==> src/rtl/sma_window_buffer.sv <==
// Simple moving-average window: shift register of DEPTH samples with a running sum,
// registered sum/average result behind a valid/ready handshake.
module sma_window_buffer #(
    parameter int unsigned DATA_WIDTH   = 8,
    parameter int unsigned DEPTH_LOG2   = 2,
    parameter int unsigned EMIT_PARTIAL = 0,
    parameter int unsigned ROUND        = 0,
    localparam int unsigned SUM_WIDTH   = DATA_WIDTH + DEPTH_LOG2,
    localparam int unsigned DEPTH       = 1 << DEPTH_LOG2
) (
    input  logic                          clk,
    input  logic                          rst_n,
    input  logic [DATA_WIDTH-1:0]         in_data,
    input  logic                          in_valid,
    output logic                          in_ready,
    input  logic                          flush,
    output logic [DATA_WIDTH-1:0]         out_avg,
    output logic [SUM_WIDTH-1:0]          out_sum,
    output logic                          out_valid,
    input  logic                          out_ready,
    output logic [DEPTH_LOG2:0]           fill_count,
    output logic                          window_full,
    output logic [DATA_WIDTH*DEPTH-1:0]   window_data
);

    localparam logic [DEPTH_LOG2:0] FillMax  = (DEPTH_LOG2+1)'(DEPTH);
    // Half an LSB of the average; zero when truncating or when DEPTH is 1.
    localparam logic [SUM_WIDTH:0]  RoundAdd = (ROUND != 0) ? (SUM_WIDTH+1)'(DEPTH >> 1) : '0;

    typedef enum logic [0:0] {StFill, StRun} state_e;

    state_e                  state_q, state_d;
    logic [DATA_WIDTH-1:0]   slot_q [DEPTH];
    logic [DATA_WIDTH-1:0]   slot_d [DEPTH];
    logic [SUM_WIDTH-1:0]    sum_q, sum_d;
    logic [SUM_WIDTH-1:0]    out_sum_q, out_sum_d;
    logic [DATA_WIDTH-1:0]   out_avg_q, out_avg_d;
    logic                    out_valid_q, out_valid_d;
    logic [DEPTH_LOG2:0]     fill_q, fill_d;
    logic [SUM_WIDTH:0]      avg_wide;
    logic                    accept;

    assign in_ready    = (!out_valid_q || out_ready) && !flush;
    assign accept      = in_valid && in_ready;
    assign out_avg     = out_avg_q;
    assign out_sum     = out_sum_q;
    assign out_valid   = out_valid_q;
    assign fill_count  = fill_q;
    assign window_full = (fill_q == FillMax);

    for (genvar k = 0; k < DEPTH; k++) begin : g_pack
        assign window_data[DATA_WIDTH*(k+1)-1 -: DATA_WIDTH] = slot_q[k];
    end

    always_comb begin
        state_d     = state_q;
        slot_d      = slot_q;
        sum_d       = sum_q;
        fill_d      = fill_q;
        out_sum_d   = out_sum_q;
        out_avg_d   = out_avg_q;
        out_valid_d = out_valid_q;
        avg_wide    = '0;

        if (flush) begin
            for (int k = 0; k < int'(DEPTH); k++) slot_d[k] = '0;
            sum_d       = '0;
            fill_d      = '0;
            out_sum_d   = '0;
            out_avg_d   = '0;
            out_valid_d = 1'b0;
            state_d     = StFill;
        end else if (accept) begin
            for (int k = 1; k < int'(DEPTH); k++) slot_d[k] = slot_q[k-1];
            slot_d[0] = in_data;
            // Empty slots hold zero, so subtracting the oldest is exact during fill.
            sum_d = sum_q + SUM_WIDTH'(in_data) - SUM_WIDTH'(slot_q[DEPTH-1]);
            if (fill_q != FillMax) fill_d = fill_q + 1'b1;
            case (state_q)
                StFill:  if (fill_d == FillMax) state_d = StRun;
                StRun:   state_d = StRun;
                default: state_d = StFill;
            endcase
            avg_wide    = ({1'b0, sum_d} + RoundAdd) >> DEPTH_LOG2;
            out_sum_d   = sum_d;
            out_avg_d   = avg_wide[DATA_WIDTH-1:0];
            out_valid_d = (state_d == StRun) || (EMIT_PARTIAL != 0);
        end else if (out_ready) begin
            out_valid_d = 1'b0;
        end
    end

    always_ff @(posedge clk) begin
        if (!rst_n) begin
            state_q     <= StFill;
            for (int k = 0; k < int'(DEPTH); k++) slot_q[k] <= '0;
            sum_q       <= '0;
            fill_q      <= '0;
            out_sum_q   <= '0;
            out_avg_q   <= '0;
            out_valid_q <= 1'b0;
        end else begin
            state_q     <= state_d;
            slot_q      <= slot_d;
            sum_q       <= sum_d;
            fill_q      <= fill_d;
            out_sum_q   <= out_sum_d;
            out_avg_q   <= out_avg_d;
            out_valid_q <= out_valid_d;
        end
    end

endmodule

==> config.mk <==
export PLATFORM = ihp-sg13g2
export DESIGN_NAME = sma_window_buffer
export DESIGN_NICKNAME = d
export VERILOG_FILES = /design/src/rtl/sma_window_buffer.sv
export SDC_FILE = /design/constraint.sdc
export NUM_CORES = 1
export LEC_CHECK = 0
export BUFFER_PORTS_ARGS = -buffer_cell sg13g2_buf_1
export CAP_MARGIN = 40
export CORE_MARGIN = 24
export CORE_UTILIZATION = 35
export CTS_BUF_LIST = sg13g2_buf_4
export CTS_CLUSTER_SIZE = 8
export DETAILED_ROUTE_END_ITERATION = 8
export MAX_ROUTING_LAYER = Metal4
export PLACE_DENSITY = 0.57
export SLEW_MARGIN = 10
export SYNTH_ARGS = -nofsm -noshare
export SYNTH_HDL_FRONTEND = slang
export SYNTH_SLANG_ARGS = --single-unit
==> constraint.sdc <==
create_clock -name clk -period 2.2 [get_ports clk]
set_clock_uncertainty 0.15 [all_clocks]
set_input_delay 0 -clock clk [delete_from_list [all_inputs] [get_ports clk]]
set_output_delay 0 -clock clk [all_outputs]
set_load 0.02 [all_outputs]
==> ihp-sg13g2_excerpts/config.mk <==
# Excerpt of ihp-sg13g2/config.mk
# A value set with ?= is a default, which the design's own settings replace.
export DONT_USE_CELLS += \
sg13g2_lgcp_1 \
sg13g2_sighold \
sg13g2_slgcp_1 \
sg13g2_dfrbp_2
export MIN_ROUTING_LAYER    ?= Metal2
export MAX_ROUTING_LAYER    ?= Metal5
==> ihp-sg13g2_excerpts/tech.lef <==
# Excerpt of ihp-sg13g2/lef/sg13g2_tech.lef
LAYER Metal1
  TYPE ROUTING ;
  DIRECTION HORIZONTAL ;
  PITCH 0.42 ;
  WIDTH 0.16 ;
END Metal1
LAYER Metal2
  TYPE ROUTING ;
  DIRECTION VERTICAL ;
  PITCH 0.48 ;
  WIDTH 0.20 ;
END Metal2
LAYER Metal3
  TYPE ROUTING ;
  DIRECTION HORIZONTAL ;
  PITCH 0.42 ;
  WIDTH 0.20 ;
END Metal3
LAYER Metal4
  TYPE ROUTING ;
  DIRECTION VERTICAL ;
  PITCH 0.48 ;
  WIDTH 0.20 ;
END Metal4
LAYER Metal5
  TYPE ROUTING ;
  DIRECTION HORIZONTAL ;
  PITCH 0.42 ;
  WIDTH 0.20 ;
END Metal5
# Excerpt of ihp-sg13g2/lef/sg13g2_stdcell.lef
SITE CoreSite
  CLASS CORE ;
  SIZE 0.48 BY 3.78 ;
END CoreSite
==> ihp-sg13g2_excerpts/setRC.tcl <==
# Excerpt of ihp-sg13g2/setRC.tcl
# Resistance in kohm and capacitance in pF, per um of wire. Final timing uses extracted values instead.
set_layer_rc -layer Metal2 -resistance 2.53519E-03 -capacitance 1.69121E-04
set_layer_rc -layer Metal3 -resistance 1.54329E-03 -capacitance 1.82832E-04
set_layer_rc -layer Metal4 -resistance 6.31424E-04 -capacitance 1.66454E-04
set_layer_rc -layer Metal5 -resistance 6.84051E-04 -capacitance 8.57431E-05
set_wire_rc -signal -resistance 2.07259E-03 -capacitance 1.73072E-04
set_wire_rc -clock -resistance 2.48603E-03 -capacitance 1.44812E-04
==> ihp-sg13g2_excerpts/cells.lib <==
/* Parts of the Liberty data used for synthesis and timing (excerpt, values as in the source).
   Cells: for some kinds of gate, the type with the most instances after synthesis. It also covers
   part of the worst setup path after synthesis. Delay tables are given for some arcs of that path,
   cut to the rows and columns near its slews and loads. Where several tables fit an arc's edges,
   the slowest sets its delay; tables that set no delay on this path are left out. Other cells,
   attributes and tables are omitted. */
/* ihp-sg13g2/lib/sg13g2_stdcell_typ_1p20V_25C.lib */
library (sg13g2_stdcell_typ_1p20V_25C) {
  delay_model : table_lookup;
  capacitive_load_unit (1,pf);
  leakage_power_unit : "1pW";
  time_unit : "1ns";
  voltage_unit : "1V";
  nom_temperature : 25;
  nom_voltage : 1.2;
  operating_conditions (sg13g2_stdcell_typ_1p20V_25C) {
    process : 1;
    temperature : 25;
    voltage : 1.2;
  }
  lu_table_template (TIMING_DELAY_7x7ds1) {
    variable_1 : input_net_transition;
    variable_2 : total_output_net_capacitance;
  }
  cell (sg13g2_a21o_1) {
    area : 12.7008;
    pin (X) {
      direction : "output";
      function : "((A1*A2)+B1)";
      timing () {
        related_pin : "A1";
        timing_sense : positive_unate;
        timing_type : combinational;
        when : "!B1";
        cell_fall (TIMING_DELAY_7x7ds1) {
          index_1 ("0.0186, 0.0966");
          index_2 ("0.001, 0.0234, 0.039");
          values ( \
            "0.0920313, 0.15567, 0.191379", \
            "0.121914, 0.18623, 0.222115" \
          );
        }
      }
    }
    pin (A1) {
      direction : "input";
      capacitance : 0.00271758;
    }
    pin (A2) {
      direction : "input";
      capacitance : 0.00280734;
    }
    pin (B1) {
      direction : "input";
      capacitance : 0.00263163;
    }
  }
  cell (sg13g2_a21oi_1) {
    area : 9.072;
    cell_leakage_power : 114.477;
    pin (Y) {
      direction : "output";
      function : "!((A1*A2)+B1)";
    }
    pin (A1) {
      direction : "input";
      capacitance : 0.00301392;
    }
    pin (A2) {
      direction : "input";
      capacitance : 0.00304949;
    }
    pin (B1) {
      direction : "input";
      capacitance : 0.00287829;
    }
  }
  cell (sg13g2_and2_1) {
    area : 9.072;
    pin (X) {
      direction : "output";
      function : "(A*B)";
      timing () {
        related_pin : "A";
        timing_sense : positive_unate;
        timing_type : combinational;
        cell_rise (TIMING_DELAY_7x7ds1) {
          index_1 ("0.174, 0.3294, 0.6408");
          index_2 ("0.001, 0.0234");
          values ( \
            "0.119611, 0.190195", \
            "0.149466, 0.222967", \
            "0.189275, 0.270038" \
          );
        }
      }
    }
    pin (A) {
      direction : "input";
      capacitance : 0.00254256;
    }
    pin (B) {
      direction : "input";
      capacitance : 0.00253612;
    }
  }
  cell (sg13g2_dfrbpq_1) {
    area : 48.9888;
    cell_leakage_power : 510.516;
    pin (Q) {
      direction : "output";
      function : "IQ";
    }
    pin (CLK) {
      direction : "input";
      capacitance : 0.00276968;
    }
    pin (D) {
      direction : "input";
      capacitance : 0.00141962;
    }
    pin (RESET_B) {
      direction : "input";
      capacitance : 0.00508666;
    }
    ff (IQ,IQN) {
      clear : "RESET_B'";
      clocked_on : "CLK";
      next_state : "D";
    }
  }
  cell (sg13g2_mux2_1) {
    area : 18.144;
    pin (X) {
      direction : "output";
      function : "(!S*A0)+(S*A1)";
      timing () {
        related_pin : "S";
        timing_sense : negative_unate;
        timing_type : combinational;
        when : "(A0 * !A1)";
        cell_fall (TIMING_DELAY_7x7ds1) {
          index_1 ("0.0186, 0.0966, 0.174");
          index_2 ("0.001, 0.0234");
          values ( \
            "0.138607, 0.204684", \
            "0.171992, 0.237997", \
            "0.193266, 0.259153" \
          );
        }
      }
    }
    pin (A0) {
      direction : "input";
      capacitance : 0.00278055;
    }
    pin (A1) {
      direction : "input";
      capacitance : 0.00288461;
    }
    pin (S) {
      direction : "input";
      capacitance : 0.00505031;
    }
  }
  cell (sg13g2_nand2_1) {
    area : 7.2576;
    cell_leakage_power : 81.2456;
    pin (Y) {
      direction : "output";
      function : "!(A*B)";
    }
    pin (A) {
      direction : "input";
      capacitance : 0.00288593;
    }
    pin (B) {
      direction : "input";
      capacitance : 0.00297812;
    }
  }
  cell (sg13g2_nand2_2) {
    area : 10.8864;
    pin (Y) {
      direction : "output";
      function : "!(A*B)";
      timing () {
        related_pin : "B";
        timing_sense : negative_unate;
        timing_type : combinational;
        cell_fall (TIMING_DELAY_7x7ds1) {
          index_1 ("0.174, 0.3294");
          index_2 ("0.001, 0.0468");
          values ( \
            "0.0707263, 0.201703", \
            "0.0874377, 0.253501" \
          );
        }
      }
    }
    pin (A) {
      direction : "input";
      capacitance : 0.00559162;
    }
    pin (B) {
      direction : "input";
      capacitance : 0.00571313;
    }
  }
  cell (sg13g2_or3_2) {
    area : 14.5152;
    pin (X) {
      direction : "output";
      function : "(A+B+C)";
      timing () {
        related_pin : "B";
        timing_sense : positive_unate;
        timing_type : combinational;
        cell_rise (TIMING_DELAY_7x7ds1) {
          index_1 ("0.0186, 0.0966");
          index_2 ("0.001, 0.0468, 0.078");
          values ( \
            "0.0716314, 0.144239, 0.187948", \
            "0.114122, 0.187619, 0.231351" \
          );
        }
      }
    }
    pin (A) {
      direction : "input";
      capacitance : 0.00258569;
    }
    pin (B) {
      direction : "input";
      capacitance : 0.00252154;
    }
    pin (C) {
      direction : "input";
      capacitance : 0.00239671;
    }
  }
}
; The excerpt's cells in the synthesized netlist
[synth_cells_by_type]
columns = cell_type, count, area_um2
row1 = nand2_1, 80, 580.6
row2 = a21oi_1, 50, 453.6
row3 = dfrbpq_1, 47, 2302.5
row4 = and2_1, 14, 127.0
row5 = a21o_1, 6, 76.2
row6 = nand2_2, 2, 21.8
row7 = mux2_1, 1, 18.1
row8 = or3_2, 1, 14.5
row9 = other types (22), 183, 1803.3
row10 = total, 384, 5397.7

; Cell delays on the worst setup path before layout
; No wires, ideal clock.
[synth_path_start]
kind = register to register
launch_clock_arrival_ns = 0.0000
[synth_path_arcs]
columns = cell_type, pins, edges, in_slew_ns, fanout, output_load_pF, arc_delay_ns
row1 = dfrbpq_1, CLK -> Q, rise -> rise, 0.0000, 5, 0.0430, 0.2669
row2 = nand2_2, B -> Y, rise -> fall, 0.1817, 5, 0.0148, 0.1117
row3 = a21o_1, A1 -> X, fall -> fall, 0.0732, 1, 0.0029, 0.1185
row4 = a221oi_1, B1 -> Y, fall -> rise, 0.0279, 5, 0.0173, 0.2452
row5 = and2_1, A -> X, rise -> rise, 0.2818, 2, 0.0052, 0.1538
row6 = or3_2, B -> X, rise -> rise, 0.0436, 3, 0.0095, 0.0989
row7 = o21ai_1, A2 -> Y, rise -> fall, 0.0364, 3, 0.0088, 0.0783
row8 = a221oi_1, B2 -> Y, fall -> rise, 0.0767, 1, 0.0027, 0.1438
row9 = buf_2, A -> X, rise -> rise, 0.1056, 10, 0.0320, 0.1447
row10 = a21oi_2, A1 -> Y, rise -> fall, 0.0771, 1, 0.0025, 0.0603
row11 = or3_1, B -> X, fall -> fall, 0.0432, 1, 0.0031, 0.1441
row12 = a22oi_1, A1 -> Y, fall -> rise, 0.0350, 1, 0.0051, 0.0842
row13 = mux2_1, S -> X, rise -> fall, 0.0832, 1, 0.0014, 0.1675
[synth_capture]
arrival_ns = 1.8180
t_required_ns = 1.9283
path_slack_ns = 0.1103

==> impl_metrics.yaml <==
critical_path:
  path_class: "reg2reg"
  r2r-end: "out_sum[9]"
  cp.arrival_ns: 2.08
  r2r_slack_ns: 0.09
  crit_required_ns: 2.17
  worst-path-max-fanout: 7
  start_kind: "flip-flop"
  worstReg2RegStart: "out_sum[1]"
  reg2reg_depth: 14
  end_kind: "flip-flop"
die:
  die_h_um: 172
  start_util_pct: 36.0
  tapCellCount: 0
  pin_count: 69
  std_cell_rows: 32
  die_w_um: 172
  core_sq_um: 15000
  die_area_sq_um: 29600
cells_and_area:
  drive_above_1_share_pct: 4.79
  final_common_cell: "buf_1"
  layout.nets: 557
  layout_common_cells: "110 x buf_1, 80 x nand2_1, 49 x a21oi_1, 47 x tiehi, 45 x dfrbpq_1"
  diodes: 0
  area_growth_pct: 25.0
  finish.utilization_pct: 45.1
  fin_cells: 543
  stdcell_area_sq_um: 6750
power:
  ir_drop_mv: 2.56
  pwr_density_cell_nw_per_um2: 257
  power.leakage_uw: 0.526
sta:
  period_share_pct: 96.0
  max-slew-margin-rel_pct: 88.2
  fmax_ghz: 0.474
  fin_setup_tns_ns: 0
  drv_fanout: 0
  hold_viol_final: 1
  worst_pin_slew_ns: 0.296
  min_period_ns: 2.11
  rsz0062_at_grt: "yes"
  setup_violations: 0
  drv_slew: 0
  hold_ws_ns: -0.00646
status:
  outcome: "finished, violations left"
  violations: "negative hold slack"
routing:
  firstDrtPassIters: 4
  drt_iter0_drc: 111
  num_vias: 2870
  finalWirelength_mm: 12.2
  drtAntennaViolNets: 0
  wl_per_cell_um: 22.5
  viasPerCell: 5.29
  drc: 0
run:
  drv_cap: 0
min_path:
  hold_end: "window_data[2]"
  hp-start: "in_data[2]"
  min_path_cells: 4
  hold_class: "in2reg"
yosys:
  netlist_area_sq_um: 5400
  yosys_warnings: 1
  syn_inst: 384
  avgSynthCellArea_sq_um: 14.1
  ys_ff_latch: 47
  yosysSeqAreaShare_pct: 42.7
  synthDistinctLibCells: 30
place:
  dp_hpwl_mm: 9.67
  dp_cells: 505
  port_buffers: 68
  place_congestion: 0.588
  dpl_cell_area_sq_um: 6270
clocking:
  ctsLongestPathBuffers: 2
  cts.sink_count: 47
  cts_made_buffers: 9
  insertion_delay_ns: 0.23
  tritoncts: "done"
  ctsHtreeMaxLevel: 3
  cts-root-buf: "buf_4"
  clk_pin_slew_ns: 0.05
global_routing:
  grt_max_degree: 9
  grt_usage_pct: 7.82
  first_global_vias: 2988
  grt_antenna_before_repair: 0
  grt_overflow_total: 0
  grt_first_pass_wirelength_mm: 18.9
[cell families after synthesis]
group / count (synthesis) / share of synthesized area [%]
simple gates: 195 / 30.1
mux: 1 / 0.336
xor+xnor: 28 / 7.53
other cells: 1 / 0.134
flops: 47 / 42.7
buf+inv: 27 / 3.60
compound gates: 85 / 15.7
[cell type report]
cell class / instances / area, sq um
inverters: 3 / 16.3
flip-flops and latches: 47 / 2310
clock inverters: 1 / 5.44
fillers: 980 / 8230
repair buffers: 127 / 1040
tie cells: 47 / 341
multi-input cells: 309 / 2910
clock buffers: 9 / 131
[registers in the layout, indices dropped and copies added, names as in the netlist]
| name | count |
|---|---|
| window_data | 32 |
| out_sum | 10 |
| fill_count | 3 |
| out_valid | 1 |
| state_q | 1 |
[metal layers]
layer,vias to the layer above,global-route usage [%],routed length [um]
Metal4,0,0.0308,144
Metal2,1244,14.4,6820
Metal5,-,-,0
Metal1,1594,-,-
Metal3,32,8.79,5240
[per-stage QoR]
stage / total power (uW) / hold slack, ns / worst slack [ns]
5_1_grt: 1810 / 0.000930 / -0.0957
2_1_floorplan: 1330 / -0.0831 / 0.110
3_3_place_gp: 1380 / 0.0818 / 0.0982
3_5_place_dp: 1380 / 0.0914 / 0.00829
4_1_cts: 1740 / 0.00342 / 0.0410
6_report: 1740 / -0.00646 / 0.0882
[where the power goes]
part | internal [uW] | switching [uW]
logic | 85.2 | 129
clock network | 152 | 198
registers | 1160 | 7.24
[synthesized netlist by cell type]
cell,count,area share (%)
nor3_1,7,1.2
nand2_1,80,11
buf_1,22,3.0
a21o_1,6,1.4
mux2_1,1,0.34
nand2b_2,1,0.27
and4_1,2,0.54
a21oi_1,50,8.4
a21oi_2,3,0.81
inv_1,3,0.30
and2_1,14,2.4
nand2_2,2,0.40
tiehi,1,0.13
nor2_2,2,0.40
nor2b_1,13,2.2
and3_1,3,0.71
o21ai_1,16,2.7
or2_1,7,1.2
xnor2_1,23,6.2
nor2_1,33,4.4
xor2_1,5,1.3
dfrbpq_1,47,43
nand2b_1,11,1.8
nand4_1,7,1.4
or3_2,1,0.27
nand3_1,10,1.7
a22oi_1,5,1.0
or3_1,2,0.47
a221oi_1,5,1.3
buf_2,2,0.34
[critical path: stages (launching register included)]
cell      delay (ns)
dfrbpq_2        0.20
nor2_2          0.10
o21ai_1         0.08
a221oi_1        0.14
buf_2           0.13
a21oi_2         0.04
or3_2           0.20
o21ai_1         0.13
a221oi_1        0.13
buf_2           0.14
buf_1           0.08
nand3_1         0.04
nand4_1         0.12
a22oi_1         0.14
mux2_1          0.18
[how the worst max path moves through the flow]
| stage | slack (ns) | end | startpoint | cells past startpoint |
|---|---|---|---|---|
| final | 0.09 | out_sum[9] | out_sum[1] | 14 |
| after CTS | 0.04 | out_sum[8] | out_sum[1] | 13 |
| after floorplan | 0.11 | out_sum[9] | out_sum[1] | 12 |
| after detailed placement | 0.008 | out_sum[8] | out_sum[1] | 12 |
| after global placement | 0.1 | out_sum[8] | out_sum[1] | 12 |
| after global routing | -0.1 | out_sum[9] | out_sum[1] | 14 |
[repair_timing]
action / CTS / global route
gates resized for setup: 0 / 7
setup buffers: 3 / 14
pin swaps: 2 / 15
hold buffers: 13 / 0
endpoints found under the setup margin: 1 / 4
endpoints found under the hold margin: 15 / 0
No activity file was read; power rests on OpenSTA's default activity.
